File: src/rtl/c2c_rd_arbiter_if.sv
// c2c_rd_arbiter_if
// Bundles the two core read ports (instruction fetch, load) and the shared
// memory read port of the 2:1 read arbiter.
//   i_re/i_addr -> i_ack/i_data : instruction requester handshake
//   d_re/d_addr -> d_ack/d_data : data requester handshake
//   m_re/m_addr <- m_ack/m_data : shared memory read port
//   timeout                     : pulse on a watchdog-forced completion
// Modports:
//   master : environment side (requesters + memory) that drives requests and
//            memory responses.
//   slave  : the arbiter itself.
interface c2c_rd_arbiter_if #(
  parameter int XLEN = 32
);
  logic            i_re;
  logic [XLEN-1:0] i_addr;
  logic            i_ack;
  logic [XLEN-1:0] i_data;
  logic            d_re;
  logic [XLEN-1:0] d_addr;
  logic            d_ack;
  logic [XLEN-1:0] d_data;
  logic            m_re;
  logic [XLEN-1:0] m_addr;
  logic            m_ack;
  logic [XLEN-1:0] m_data;
  logic            timeout;

  modport master (
    output i_re, i_addr, d_re, d_addr, m_ack, m_data,
    input  i_ack, i_data, d_ack, d_data, m_re, m_addr, timeout
  );

  modport slave (
    input  i_re, i_addr, d_re, d_addr, m_ack, m_data,
    output i_ack, i_data, d_ack, d_data, m_re, m_addr, timeout
  );
endinterface

File: src/rtl/c2c_rd_arbiter.sv
// c2c_rd_arbiter
// Two-to-one read arbiter sharing one memory read port between the core's
// instruction-fetch and load read ports. One transaction is granted at a
// time; the granted address is registered, the memory response is routed
// back to the winner with zero added latency, and a watchdog forces
// completion (ack with zero data plus a timeout pulse) after TIMEOUT grant
// cycles without m_ack (TIMEOUT = 0 disables the watchdog).
// Ports:
//   clk     : clock, rising edge
//   reset_n : asynchronous active-low reset
//   bus     : c2c_rd_arbiter_if.slave (requester and memory handshakes)
// Parameters: XLEN (address/data width), TIMEOUT (watchdog limit).
// Optional feature: define C2C_RR_ARB_EN for round-robin priority in IDLE
// (a last-served bit favours the other requester); otherwise data has fixed
// priority over instruction.
module c2c_rd_arbiter #(
  parameter int XLEN    = 32,
  parameter int TIMEOUT = 255
) (
  input logic             clk,
  input logic             reset_n,
  c2c_rd_arbiter_if.slave bus
);

  // Counter is sized to hold TIMEOUT; keep at least one bit when disabled.
  localparam int            CW      = (TIMEOUT > 0) ? $clog2(TIMEOUT + 1) : 1;
  localparam bit            WD_EN   = (TIMEOUT > 0);
  localparam logic [CW-1:0] WD_LAST = WD_EN ? CW'(TIMEOUT - 1) : {CW{1'b0}};
  localparam logic [CW-1:0] CNT_MAX = {CW{1'b1}};

  typedef enum logic [1:0] {
    IDLE    = 2'd0,
    GRANT_D = 2'd1,
    GRANT_I = 2'd2
  } state_t;

  state_t          state_r;
  state_t          state_s;
  logic [XLEN-1:0] addr_r;
  logic [CW-1:0]   cnt_r;

  logic            load_d_s;
  logic            load_i_s;
  logic            wd_hit_s;
  logic            done_s;
  logic            forced_s;
  logic            prefer_d_s;
  logic            m_re_s;
  logic [XLEN-1:0] m_addr_s;
  logic            i_ack_s;
  logic [XLEN-1:0] i_data_s;
  logic            d_ack_s;
  logic [XLEN-1:0] d_data_s;
  logic            timeout_s;

`ifdef C2C_RR_ARB_EN
  // 1 = instruction was served last, so data is favoured next.
  logic last_i_r;

  // Last-served register: flips to the requester completed this cycle.
  always_ff @(posedge clk or negedge reset_n) begin
    if (!reset_n) begin
      last_i_r <= 1'b1;
    end else if (done_s && (state_r == GRANT_D)) begin
      last_i_r <= 1'b0;
    end else if (done_s && (state_r == GRANT_I)) begin
      last_i_r <= 1'b1;
    end else begin
      last_i_r <= last_i_r;
    end
  end

  // Round-robin tie-break in IDLE.
  always_comb begin
    prefer_d_s = last_i_r;
  end
`else
  // Fixed tie-break in IDLE: data before instruction.
  always_comb begin
    prefer_d_s = 1'b1;
  end
`endif

  // State register.
  always_ff @(posedge clk or negedge reset_n) begin
    if (!reset_n) begin
      state_r <= IDLE;
    end else begin
      state_r <= state_s;
    end
  end

  // Next-state, grant handoff and combinational ack routing.
  always_comb begin
    state_s   = state_r;
    load_d_s  = 1'b0;
    load_i_s  = 1'b0;
    m_re_s    = 1'b0;
    m_addr_s  = {XLEN{1'b0}};
    i_ack_s   = 1'b0;
    i_data_s  = {XLEN{1'b0}};
    d_ack_s   = 1'b0;
    d_data_s  = {XLEN{1'b0}};
    timeout_s = 1'b0;
    wd_hit_s  = WD_EN && (cnt_r == WD_LAST);
    done_s    = bus.m_ack || wd_hit_s;
    // A real memory ack on the last watchdog cycle wins over the timeout.
    forced_s  = !bus.m_ack && wd_hit_s;

    case (state_r)
      IDLE: begin
        if (bus.d_re && (!bus.i_re || prefer_d_s)) begin
          state_s  = GRANT_D;
          load_d_s = 1'b1;
        end else if (bus.i_re) begin
          state_s  = GRANT_I;
          load_i_s = 1'b1;
        end else begin
          state_s = IDLE;
        end
      end
      GRANT_D: begin
        m_re_s   = 1'b1;
        m_addr_s = addr_r;
        if (done_s) begin
          d_ack_s   = 1'b1;
          d_data_s  = forced_s ? {XLEN{1'b0}} : bus.m_data;
          timeout_s = forced_s;
          // d_re is stale here; only the other side can take the next grant.
          if (bus.i_re) begin
            state_s  = GRANT_I;
            load_i_s = 1'b1;
          end else begin
            state_s = IDLE;
          end
        end else begin
          state_s = GRANT_D;
        end
      end
      GRANT_I: begin
        m_re_s   = 1'b1;
        m_addr_s = addr_r;
        if (done_s) begin
          i_ack_s   = 1'b1;
          i_data_s  = forced_s ? {XLEN{1'b0}} : bus.m_data;
          timeout_s = forced_s;
          if (bus.d_re) begin
            state_s  = GRANT_D;
            load_d_s = 1'b1;
          end else begin
            state_s = IDLE;
          end
        end else begin
          state_s = GRANT_I;
        end
      end
      default: begin
        state_s = IDLE;
      end
    endcase
  end

  // Granted address latch; loaded only when a grant is issued.
  always_ff @(posedge clk or negedge reset_n) begin
    if (!reset_n) begin
      addr_r <= {XLEN{1'b0}};
    end else if (load_d_s) begin
      addr_r <= bus.d_addr;
    end else if (load_i_s) begin
      addr_r <= bus.i_addr;
    end else begin
      addr_r <= addr_r;
    end
  end

  // Watchdog counter: zero in IDLE and after every completion (so a handoff
  // starts the next grant at 0), saturating while waiting.
  always_ff @(posedge clk or negedge reset_n) begin
    if (!reset_n) begin
      cnt_r <= {CW{1'b0}};
    end else if ((state_r == IDLE) || done_s) begin
      cnt_r <= {CW{1'b0}};
    end else if (cnt_r != CNT_MAX) begin
      cnt_r <= cnt_r + CW'(1);
    end else begin
      cnt_r <= cnt_r;
    end
  end

  assign bus.m_re    = m_re_s;
  assign bus.m_addr  = m_addr_s;
  assign bus.i_ack   = i_ack_s;
  assign bus.i_data  = i_data_s;
  assign bus.d_ack   = d_ack_s;
  assign bus.d_data  = d_data_s;
  assign bus.timeout = timeout_s;

endmodule

File: src/flat_wrapper.sv
// flat-port wrapper written by rule: the top's interface ports become plain ports
module c2c_rd_arbiter_flat 
#(
  parameter int XLEN    = 32,
  parameter int TIMEOUT = 255
)
  (clk, reset_n, bus_i_re, bus_i_addr, bus_d_re, bus_d_addr, bus_m_ack, bus_m_data, bus_i_ack, bus_i_data, bus_d_ack, bus_d_data, bus_m_re, bus_m_addr, bus_timeout);
  c2c_rd_arbiter_if #(.XLEN(XLEN)) bus_i ();
  input logic clk;
  input logic reset_n;
  input wire logic [$bits(bus_i.i_re)-1:0] bus_i_re;
  input wire logic [$bits(bus_i.i_addr)-1:0] bus_i_addr;
  input wire logic [$bits(bus_i.d_re)-1:0] bus_d_re;
  input wire logic [$bits(bus_i.d_addr)-1:0] bus_d_addr;
  input wire logic [$bits(bus_i.m_ack)-1:0] bus_m_ack;
  input wire logic [$bits(bus_i.m_data)-1:0] bus_m_data;
  output wire logic [$bits(bus_i.i_ack)-1:0] bus_i_ack;
  output wire logic [$bits(bus_i.i_data)-1:0] bus_i_data;
  output wire logic [$bits(bus_i.d_ack)-1:0] bus_d_ack;
  output wire logic [$bits(bus_i.d_data)-1:0] bus_d_data;
  output wire logic [$bits(bus_i.m_re)-1:0] bus_m_re;
  output wire logic [$bits(bus_i.m_addr)-1:0] bus_m_addr;
  output wire logic [$bits(bus_i.timeout)-1:0] bus_timeout;
  assign bus_i.i_re = bus_i_re;
  assign bus_i.i_addr = bus_i_addr;
  assign bus_i.d_re = bus_d_re;
  assign bus_i.d_addr = bus_d_addr;
  assign bus_i.m_ack = bus_m_ack;
  assign bus_i.m_data = bus_m_data;
  assign bus_i_ack = bus_i.i_ack;
  assign bus_i_data = bus_i.i_data;
  assign bus_d_ack = bus_i.d_ack;
  assign bus_d_data = bus_i.d_data;
  assign bus_m_re = bus_i.m_re;
  assign bus_m_addr = bus_i.m_addr;
  assign bus_timeout = bus_i.timeout;
  c2c_rd_arbiter #(.XLEN(XLEN), .TIMEOUT(TIMEOUT)) u_core (.clk(clk), .reset_n(reset_n), .bus(bus_i));
endmodule
File: config.mk
export PLATFORM = asap7
export DESIGN_NAME = c2c_rd_arbiter_flat
export DESIGN_NICKNAME = d
export VERILOG_FILES = /design/src/rtl/c2c_rd_arbiter_if.sv /design/src/rtl/c2c_rd_arbiter.sv /design/src/flat_wrapper.sv
export SDC_FILE = /design/constraint.sdc
export NUM_CORES = 1
export LEC_CHECK = 0
export ABC_CLOCK_PERIOD_IN_PS = 730
export BUFFER_PORTS_ARGS = -buffer_cell BUFx3_ASAP7_75t_R
export CORE_UTILIZATION = 35
export CORNER = TC
export CTS_BUF_LIST = BUFx4_ASAP7_75t_R BUFx8_ASAP7_75t_R
export DETAILED_ROUTE_END_ITERATION = 16
export GPL_ROUTABILITY_DRIVEN = 1
export GPL_TIMING_DRIVEN = 0
export MAX_ROUTING_LAYER = M5
export PLACE_DENSITY = 0.74
export REMOVE_ABC_BUFFERS = 1
export SYNTH_ARGS = -nofsm -noshare
export SYNTH_HDL_FRONTEND = slang
export SYNTH_SLANG_ARGS = --single-unit
File: constraint.sdc
# times in ps, capacitances in fF
create_clock -name clk -period 730 [get_ports clk]
set_clock_uncertainty 15 [all_clocks]
set_input_delay 182.5 -clock clk [delete_from_list [all_inputs] [get_ports clk]]
set_output_delay 182.5 -clock clk [all_outputs]
set_load 0.5 [all_outputs]
**Yosys cells after proc, flatten, opt, wreduce, memory -nomap -nowiden**

Cells that the tools add are included.

- RAM bits: 0
- Memories kept: 0
- Bits in read-only memories: 0
- Register bits: 42
- Bits in latches: 0

- Multipliers: 0
- Bitwise operators: 0
- Reduce and logical (&&, ||, !) cells: 8
- Eq/ne operators: 4
- $lt $le $gt $ge: 0
- Multiplexer cells: 28
- Add/subtract/negate cells: 1
- Divide/modulo/power cells: 0
- Shifts and indexed selects: 0

Operators with widths:

| kind | count |
|---|---|
| two-way mux 32 bit | 7 |
| two-way mux 8 bit | 2 |
| two-way mux 1 bit | 12 |
| adder 8 x 1 -> 8 bit, second input constant | 1 |
| equality test 8 bit, second input constant | 1 |
| two-way mux 2 bit | 4 |
| inequality test 8 bit, second input constant | 1 |
| one-hot mux 2 bit (3 select lines) | 1 |
| one-hot mux 1 bit (2 select lines) | 2 |
| nonzero test 2 bit | 2 |
| equality test 2 x 1 -> 1 bit, second input constant | 1 |
| equality test 2 bit, second input constant | 1 |
| logical NOT 2 bit | 1 |
| logical OR 1 bit | 2 |
| OR reduction 2 bit | 1 |
| logical AND 1 bit | 1 |
| logical NOT 1 bit | 1 |

**Longest topological paths before layout**

Gate-level depths: netlist (run 1).

- Word-level depth: 6
- Mapped depth: 7

**Worst setup path before layout (run 1)**

Ideal clock, no wire load.

- Path type: input-to-output
- Start point: input bus_m_ack
- End point: output bus_d_data[10]
- Data required time: 532.5 ps
- Stages on the path: 4
- Path slack: 225.4 ps
- Data arrival time: 307.1 ps
- Cell sequence: BUFx2 -> AND3x1 -> BUFx2 -> AND2x2

- Longest elaborated chain between the ends: 5

Ends and longest elaborated chain:

| element | RTL line | RTL |
|---|---|---|
| from (decl) | flat_wrapper.sv:15 | `input wire logic [$bits(bus_i.m_ack)-1:0] bus_m_ack;` |
| logical NOT 1 bit | c2c_rd_arbiter.sv:108 | `forced_s = !bus.m_ack && wd_hit_s;` |
| logical AND 1 bit | c2c_rd_arbiter.sv:108 |  |
| two-way mux 32 bit | c2c_rd_arbiter.sv:127 | `d_data_s = forced_s ? {XLEN{1'b0}} : bus.m_data;` |
| two-way mux 32 bit * | c2c_rd_arbiter.sv:125 | `if (done_s) begin` |
| two-way mux 32 bit * | c2c_rd_arbiter.sv:110 | `case (state_r)` |
| to (decl) | flat_wrapper.sv:20 | `output wire logic [$bits(bus_i.d_data)-1:0] bus_d_data;` |

Every way passes the cells marked *; elsewhere a longest branch is shown, timed or not.

**Final worst setup path (run 1)**

- Start point: input bus_m_ack
- End point: output bus_d_data[24]

The elaborated chain is that of the path after synthesis.

==> results of run 1 <==
## state kept, by name (all words and copies together) (netlist names)
signal          flops
u_core.cnt_r        8
u_core.addr_r      32
u_core.state_r      2
## worst register-to-register path, stage by stage, from the launching register on
cell	delay, ps
DFFASRHQNx1_ASAP7_75t_R	88
OR4x1_ASAP7_75t_R	55
OR5x1_ASAP7_75t_R	98
AOI21x1_ASAP7_75t_R	82
BUFx10_ASAP7_75t_R	53
OA31x2_ASAP7_75t_R	38
## cell type report
cell class	count	area [um^2]
clock inverter	1	0.0583
tie	42	1.84
clock buffer	7	0.787
timing repair buffer	219	21.1
tap	98	2.86
fill	838	91.8
multi-input combinational	334	42.4
sequential	42	15.9
inverter	9	0.394
## cells by family after synthesis
logic type	share of synthesized area
AO/OA/AOI/OAI	0.444
XOR/XNOR	0.00509
buffers and inverters	0.0735
flip-flops	0.253
other	0.000694
AND/OR/NAND/NOR	0.224
## where the power goes
part | switching [uW] | internal, uW
Sequential | 32.2 | 95.6
Clock | 22.1 | 19.7
Combinational | 116 | 141
## Yosys cell counts
| cell | number | area (um^2) |
|---|---|---|
| BUFx6f_ASAP7_75t_R | 4 | 0.583 |
| OAI21x1_ASAP7_75t_R | 35 | 4.08 |
| AND2x2_ASAP7_75t_R | 66 | 5.77 |
| AND5x1_ASAP7_75t_R | 1 | 0.117 |
| NAND2x1_ASAP7_75t_R | 5 | 0.437 |
| XNOR2x2_ASAP7_75t_R | 1 | 0.160 |
| OR5x1_ASAP7_75t_R | 2 | 0.233 |
| OA211x2_ASAP7_75t_R | 35 | 4.08 |
| OA21x2_ASAP7_75t_R | 4 | 0.408 |
| AND3x1_ASAP7_75t_R | 7 | 0.612 |
| BUFx2_ASAP7_75t_R | 49 | 3.57 |
| NOR2x1_ASAP7_75t_R | 69 | 6.04 |
| AO211x2_ASAP7_75t_R | 32 | 7.46 |
| OA31x2_ASAP7_75t_R | 32 | 7.00 |
| OAI22x1_ASAP7_75t_R | 32 | 4.67 |
| AO21x1_ASAP7_75t_R | 1 | 0.0875 |
| XOR2x2_ASAP7_75t_R | 1 | 0.160 |
| AOI21x1_ASAP7_75t_R | 1 | 0.117 |
| DFFASRHQNx1_ASAP7_75t_R | 42 | 15.9 |
| OR4x1_ASAP7_75t_R | 2 | 0.204 |
| TIEHIx1_ASAP7_75t_R | 1 | 0.0437 |
| INVx1_ASAP7_75t_R | 9 | 0.394 |
| NOR3x1_ASAP7_75t_R | 1 | 0.160 |
| OR3x1_ASAP7_75t_R | 5 | 0.437 |
| AO32x1_ASAP7_75t_R | 1 | 0.117 |
| BUFx3_ASAP7_75t_R | 1 | 0.0875 |
| OR2x2_ASAP7_75t_R | 1 | 0.0875 |
## how the worst min path moves through the flow
stage	start	slack, ps	end	cells past startpoint
after global placement	u_core.cnt_r[7]	63	u_core.cnt_r[6]	2
after global routing	u_core.cnt_r[7]	66	u_core.cnt_r[6]	2
final	u_core.cnt_r[7]	64	u_core.cnt_r[6]	2
after detailed placement	u_core.cnt_r[7]	65	u_core.cnt_r[6]	2
after floorplan	u_core.cnt_r[7]	60	u_core.cnt_r[6]	2
after CTS	u_core.cnt_r[7]	64	u_core.cnt_r[6]	2
## per-stage QoR
step / instance area [um^2] / setup TNS [ps]
6_report: 85.4 / 0
4_1_cts: 85.4 / 0
3_3_place_gp: 80.9 / -5296
2_1_floorplan: 60.6 / 0
5_1_grt: 85.4 / 0
3_5_place_dp: 84.5 / 0
## layer usage
| metal | wire [um] | global-route usage | up-vias |
|---|---|---|---|
| M1 | - | - | 1971 |
| M2 | 704 | 0.213 | 2875 |
| M3 | 819 | 0.170 | 411 |
| M4 | 183 | 0.0253 | 59 |
| M5 | 59 | 0.0193 | 0 |
| M6 | 0 | - | 0 |
| M7 | 0 | - | - |
==> run summary, run 1 <==
- finished clean — outcome
- 533 ps — endpoint required time on the critical path
- 0.229 — Rel. slew slack
- bus_d_data[24] — crit path capture
- 0.253 — fraction of the yosys area taken by sequential cells
- 0.482 — final core occ
- 0 — Max-cap violations
- 108 — Iteration-0 DRC Markers
- BUFx3_ASAP7_75t_R — most common cell after layout, fill and taps aside
- 2720 um — first-pass GRT wire length
- 0.143 um^2 — mean area per synthesized cell
- BUFx3_ASAP7_75t_R, NOR2x1_ASAP7_75t_R, AND2x2_ASAP7_75t_R — commonest non-fill, non-tap cells in the layout
- 1.56 GHz — top achievable clock speed
- 5000 nW/um^2 — Power Density
- input pin — Worst Setup Start Kind
- 201 — I/O pin total
- 200 — Port Buf Inserts
- 5 — r2r worst-path depth
- 27 — library cells used by synthesis
- 43 — maximum number of pins on one net before global-route repair
- AND3x1_ASAP7_75t_R — Critical-path top delay cell
- 744 — # placed instances
- 0.567 — routability congestion estimate
- u_core.addr_r[31] — end of the worst register-to-register path
- 1.20 mV — maximum VDD drop
- 0.356 — initial cell density of the core
- 0 — DRC errors left
- 4 — Crit path depth
- 0 — post-cts resize count
- 2 — maximum root-to-sink buffer count
- 1330 um — detailed-placement wirelength estimate
- BUFx4_ASAP7_75t_R — buffer type at the clock tree root
- 427 uW — total design power
- 641 ps — Final min period
- 42 — sinks on the clock net
- 0.114 — overall global routing resource usage
- 177 um^2 — placeable core region
- 4 — Initial DRT Pass Iterations
- 42 — flip-flop and latch count after synthesis
- 0 — Diodes inserted
- 440 — Cells after Synth
- 752 — Post-Layout Cell Count
- 39 — maximum fanout count along the critical path
- 444 ps — signal arrival time at the worst endpoint
- 83.1 ps — pre-CTS worst setup slack
- 247 ps — slew at the pin closest to its max-slew limit
- input pin to output port — type of the worst setup path
- 5032 — via count of the first global-routing pass
- 0 — GRT overflow
- flop to flop — path class of the lowest-slack min-delay path
- 754 — post-layout net count
- 284 ps — flop2flop setup slack
- 64.1 ps — Min Hold Slack
- 24 ps — clock edge transition at the registers on the reported setup and hold paths
- BUFx3_ASAP7_75t_R — cell with the most instances on the worst path
- bus_m_ack — crit path from
- 0 — cts hold-fix bufs
- 5316 — total via count in the routed design
- u_core.cnt_r[5] — launch point of the worst reg-to-reg path
- 1770 um — final WL
- 0.0758 uW — Lkg Pwr
- 49 — Row Count
- built — clock tree from TritonCTS
- BUFx3, AND3x1, AND2x2, BUFx3 — critical path, cell by cell
- 0.878 — post-route fraction of the period consumed by the critical path
- 0 — setup violation total in the final timing report
- 15.4 um — Die Height
- 0 — number of setup buffers added after CTS
- 5 — number of CTS-inserted buffers
- 122 ps — max incr delay on CP
- 0.610 — share of cells above drive strength 1
- simple AND/OR/NAND/NOR gates — delay-heaviest family, CP
- 0 — count of antenna-violating nets left after detailed routing
- 1 — count of synthesis-stage warnings from yosys
- false — setup repair after global routing missed its margin
- 88.8 ps — final worst setup slack
- 0 — pins over their slew limit
- 2 — # H-tree levels
- 57 ps — clock latency reported for the late side of the worst-skew pair
- 0 — Final Hold Violating Endpoints
- 2.35 um — post-DR wirelength/cell
- 7.07 — Avg Vias per Cell
- 2 — WP buf/inv
- output port — nature of the critical path endpoint
- 15.4 um — Die Width
- 35.4% — layout overhead on the synthesized area
- 63.0 um^2 — area of the mapped netlist
- 238 um^2 — Die Outline Area
No activity file was read; power rests on OpenSTA's default activity.
==> inputs of run 2 (changes only) <==
Settings changed: CORE_UTILIZATION 35 to 55, MAX_ROUTING_LAYER M5 to unset, PLACE_DENSITY 0.74 to 0.95.
==> run summary, run 2 (synthesis gave the netlist of run 1 again) <==
- finished clean — outcome
- 7.41 — Avg Vias per Cell
- 724 — # placed instances
- BUFx3, AND3x1, AND2x2, BUFx3 — critical path, cell by cell
- 2 — # H-tree levels
- 2670 um — first-pass GRT wire length
- 0.605 — combinational fraction of design power
- 0.0759 uW — Lkg Pwr
- 0.609 — share of cells above drive strength 1
- 56 ps — clock latency reported for the late side of the worst-skew pair
- 0.553 — routability congestion estimate
- 1710 um — final WL
- 39 — Row Count
- 0 — Max-cap violations
- 5000 nW/um^2 — Power Density
- 0 — post-cts resize count
- 5420 — total via count in the routed design
- 0 — cts hold-fix bufs
- 0 — count of antenna-violating nets left after detailed routing
- BUFx3_ASAP7_75t_R, NOR2x1_ASAP7_75t_R, AND2x2_ASAP7_75t_R — commonest non-fill, non-tap cells in the layout
- built — clock tree from TritonCTS
- false — setup repair after global routing missed its margin
- 2.74 mV — maximum VDD drop
- 161 um^2 — Die Outline Area
- 446 ps — signal arrival time at the worst endpoint
- 0 — DRC errors left
- 4 — Initial DRT Pass Iterations
- 120 ps — max incr delay on CP
- 86.1 ps — final worst setup slack
- 0.882 — post-route fraction of the period consumed by the critical path
- 34.4% — layout overhead on the synthesized area
- flop to flop — path class of the lowest-slack min-delay path
- 1.55 GHz — top achievable clock speed
- 2.34 um — post-DR wirelength/cell
- 0 ps — setup tns final
- 43 — maximum number of pins on one net before global-route repair
- 23 ps — clock edge transition at the registers on the reported setup and hold paths
- 0 — number of setup buffers added after CTS
- BUFx4_ASAP7_75t_R — buffer type at the clock tree root
- 0.092 — share of total power in the clock network
- 0.252 — Rel. slew slack
- 12.7 um — Die Height
- 112 um^2 — placeable core region
- 0.126 — overall global routing resource usage
- 0 — pins over their slew limit
- 5129 — via count of the first global-routing pass
- 0.302 — portion of total power attributed to sequential cells
- BUFx3_ASAP7_75t_R — cell with the most instances on the worst path
- AND3x1_ASAP7_75t_R — Critical-path top delay cell
- 0 — Final Hold Violating Endpoints
- 239 ps — slew at the pin closest to its max-slew limit
- 39 — maximum fanout count along the critical path
- u_core.addr_r — top register by number of flip-flops
- 42 — sinks on the clock net
- 88.4 ps — pre-CTS worst setup slack
- 32 — Largest register FFs
- 12.7 um — Die Width
- 0 — Diodes inserted
- 0.401 — proportion of total power due to net switching
- 1310 um — detailed-placement wirelength estimate
- 81 — Iteration-0 DRC Markers
- 0.563 — initial cell density of the core
- 201 — I/O pin total
- 84.0 um^2 — total cell area at the placement stage
- input pin — Worst Setup Start Kind
- 170 uW — switching power summed over all nets
- 2 — maximum root-to-sink buffer count
- 731 — Post-Layout Cell Count
- BUFx3_ASAP7_75t_R — most common cell after layout, fill and taps aside
- input pin to output port — type of the worst setup path
- 533 ps — endpoint required time on the critical path
- output port — nature of the critical path endpoint
- 200 — Port Buf Inserts
- 0 — setup violation total in the final timing report
- 0 — GRT overflow
- 5 — number of CTS-inserted buffers
- 644 ps — Final min period
- 254 uW — internal portion of total power
- 84.7 um^2 — post-layout instance area
- 754 — post-layout net count
- u_core.addr_r: 32 flops, u_core.cnt_r: 8 flops, u_core.state_r: 2 flops — largest registers
## run 2: cell types whose count changed in the layout (fill, tap and decap cells not counted)
cell	change
BUFx10_ASAP7_75t_R	+3
BUFx6f_ASAP7_75t_R	-2
BUFx8_ASAP7_75t_R	-1
BUFx4_ASAP7_75t_R	+1
BUFx12_ASAP7_75t_R	-1
INVx2_ASAP7_75t_R	-1
## run 2: power by group through the flow
stage / clock (uW) / sequential, uW / combinational, uW
6_report: 39.2 / 128 / 257
5_1_grt: 41.2 / 130 / 268
4_1_cts: 39.2 / 128 / 258
3_5_place_dp: 0 / 130 / 256
3_3_place_gp: 0 / 129 / 244
2_1_floorplan: 0 / 127 / 157
## run 2: layer usage
metal / vias up / GRT usage / routed length (um)
M5: 0 / 0.0310 / 52
M2: 2903 / 0.278 / 573
M4: 57 / 0.0574 / 272
M1: 1970 / - / -
M7: - / 0 / 0
M6: 0 / 0 / 0
M3: 490 / 0.252 / 811
## run 2: path summary, 6_finish.rpt
kind | end | cells past startpoint | slack (ps) | startpoint
worst min register to register | u_core.cnt_r[6] | 2 | 66 | u_core.cnt_r[7]
worst max-delay path | bus_i_data[24] | 4 | 86 | bus_m_ack
max in group asynchronous | u_core.addr_r[14] | 1 | 542 | reset_n
worst max register to register | u_core.addr_r[6] | 8 | 276 | u_core.state_r[0]
worst min-delay path | u_core.cnt_r[6] | 2 | 66 | u_core.cnt_r[7]
min in group asynchronous | u_core.addr_r[8] | 1 | 124 | reset_n
## run 2: area by class of cell
class	instances	area [um^2]
inverter	9	0.394
sequential	42	15.9
clock buffer	7	0.714
tie	42	1.84
timing repair buffer	219	21.1
tap	78	2.27
fill	510	27.3
multi-input combinational	334	42.4
## run 2: critical path, delay by kind of cell
family | cells | cell delay [ps]
AND/OR/NAND/NOR | 2 | 166
buffers and inverters | 2 | 80
## run 2: stage by stage
| stage | util | total power [uW] | hold WS [ps] |
|---|---|---|---|
| floorplan | - | 284 | 60.2 |
| global placement | 0.717 | 372 | 62.9 |
| detailed placement | 0.750 | 386 | 65.8 |
| CTS | 0.756 | 425 | 65.0 |
| global route | 0.756 | 439 | 68.2 |
| finish | 0.756 | 424 | 65.6 |
==> inputs of run 3 (changes only) <==
Settings changed: CTS_BUF_LIST BUFx4_ASAP7_75t_R BUFx8_ASAP7_75t_R to BUFx16f_ASAP7_75t_R.
==> run summary, run 3 (synthesis gave the netlist of run 1 again) <==
- finished clean — outcome
- 533 ps — endpoint required time on the critical path
- 5 — number of CTS-inserted buffers
- 8 — r2r worst-path depth
- 4 — Initial DRT Pass Iterations
- 5110 — via count of the first global-routing pass
- 1.56 GHz — top achievable clock speed
- 0 — DRC errors left
- 32 — Largest register FFs
- bus_i_data[24] — crit path capture
- 35.9% — layout overhead on the synthesized area
- 643 ps — Final min period
- 0 — GRT overflow
- 461 uW — total design power
- 266 um — routed wire length on M4
- 112 um^2 — placeable core region
- 39 — Row Count
- 200 — Port Buf Inserts
- 5370 nW/um^2 — Power Density
- 7.40 — Avg Vias per Cell
- 0 ps — setup tns final
- input pin to output port — type of the worst setup path
- u_core.cnt_r[7] — Hold Startpoint
- 40 ps — clock latency reported for the late side of the worst-skew pair
- 0 — setup violation total in the final timing report
- 0 — Diodes inserted
- 818 um — routed length on M3
- u_core.addr_r: 32 flops, u_core.cnt_r: 8 flops, u_core.state_r: 2 flops — largest registers
- 2.67 mV — maximum VDD drop
- 88.4 ps — pre-CTS worst setup slack
- 43 — maximum number of pins on one net before global-route repair
- 754 — post-layout net count
- 239 ps — slew at the pin closest to its max-slew limit
- 42 — sinks on the clock net
- 39 — maximum fanout count along the critical path
- 66.2 ps — Min Hold Slack
- 0 — Final Hold Violating Endpoints
- built — clock tree from TritonCTS
- 120 ps — max incr delay on CP
- 89 — Iteration-0 DRC Markers
- 1710 um — final WL
- 0 — Max-cap violations
- BUFx3_ASAP7_75t_R — most common cell after layout, fill and taps aside
- 0 — number of setup buffers added after CTS
- 87.1 ps — final worst setup slack
- 0.563 — initial cell density of the core
- 161 um^2 — Die Outline Area
- u_core.state_r[0] — launch point of the worst reg-to-reg path
- 0 — cts hold-fix bufs
- 2.34 um — post-DR wirelength/cell
- u_core.addr_r — top register by number of flip-flops
- 12.7 um — Die Width
- flop to flop — path class of the lowest-slack min-delay path
- 0.606 — share of cells above drive strength 1
- 571 um — routed length on M2
- BUFx3_ASAP7_75t_R — cell with the most instances on the worst path
- BUFx3, AND3x1, AND2x2, BUFx3 — critical path, cell by cell
- bus_m_ack — crit path from
- 11 ps — clock edge transition at the registers on the reported setup and hold paths
- 0 — pins over their slew limit
- 201 — I/O pin total
- 0.252 — Rel. slew slack
- 0.127 — overall global routing resource usage
- 0.881 — post-route fraction of the period consumed by the critical path
- 5407 — total via count in the routed design
- AND3x1_ASAP7_75t_R — Critical-path top delay cell
- 12.7 um — Die Height
- input pin — Worst Setup Start Kind
- 2 — # H-tree levels
- 0 — count of antenna-violating nets left after detailed routing
- u_core.addr_r[6] — end of the worst register-to-register path
- 1310 um — detailed-placement wirelength estimate
- 495 — Filler Cells Inserted
- 276 ps — flop2flop setup slack
- BUFx3_ASAP7_75t_R, NOR2x1_ASAP7_75t_R, AND2x2_ASAP7_75t_R — commonest non-fill, non-tap cells in the layout
- 0 — post-cts resize count
- 0.553 — routability congestion estimate
- 2 — maximum root-to-sink buffer count
- output port — nature of the critical path endpoint
- 445 ps — signal arrival time at the worst endpoint
- BUFx16f_ASAP7_75t_R — buffer type at the clock tree root
- 2680 um — first-pass GRT wire length
- false — setup repair after global routing missed its margin
- 0.0777 uW — Lkg Pwr
==> run 3: power breakdown <==
| part | internal, uW | switching, uW | total, uW | leakage (uW) |
|---|---|---|---|---|
| Combinational | 141 | 116 | 257 | 0.0676 |
| Clock | 47.8 | 26.9 | 74.7 | 0.00261 |
| Sequential | 96.5 | 32.6 | 129 | 0.00751 |
| Total | 285 | 175 | 461 | 0.0777 |
==> run 3: area by class of cell <==
cell class	instances	area [um^2]	share of cell area
clock buffers	5	1.60	0.0187
well taps	78	2.27	0.0265
multi-input cells	334	42.4	0.495
repair buffers	219	21.1	0.247
flip-flops and latches	42	15.9	0.186
tie cells	42	1.84	0.0214
clock inverters	2	0.0875	0.00102
inverters	9	0.394	0.00459
==> run 3: critical path: cells and delay by family <==
family	cells	cell delay, ps
simple gates	2	166
buf+inv	2	80
==> run 3: worst min-delay path by stage <==
stage	to	slack (ps)	cells past startpoint
floorplan	u_core.cnt_r[6]	60	2
global placement	u_core.cnt_r[6]	63	2
detailed placement	u_core.cnt_r[6]	66	2
CTS	u_core.cnt_r[6]	66	2
global route	u_core.cnt_r[6]	69	2
finish	u_core.cnt_r[6]	66	2
==> run 3: per-stage QoR <==
stage,cells,utilization,area [um^2]
detailed placement,724,0.750,84.0
global route,731,0.765,85.7
floorplan,427,-,60.6
global placement,705,0.717,80.4
CTS,731,0.765,85.7
finish,731,0.765,85.7
==> run 3: per-layer routing <==
layer	global-route usage	part of all wire
M6	0	0
M7	0	0
M3	0.254	0.48
M2	0.278	0.33
M5	0.0320	0.033
M4	0.0581	0.16
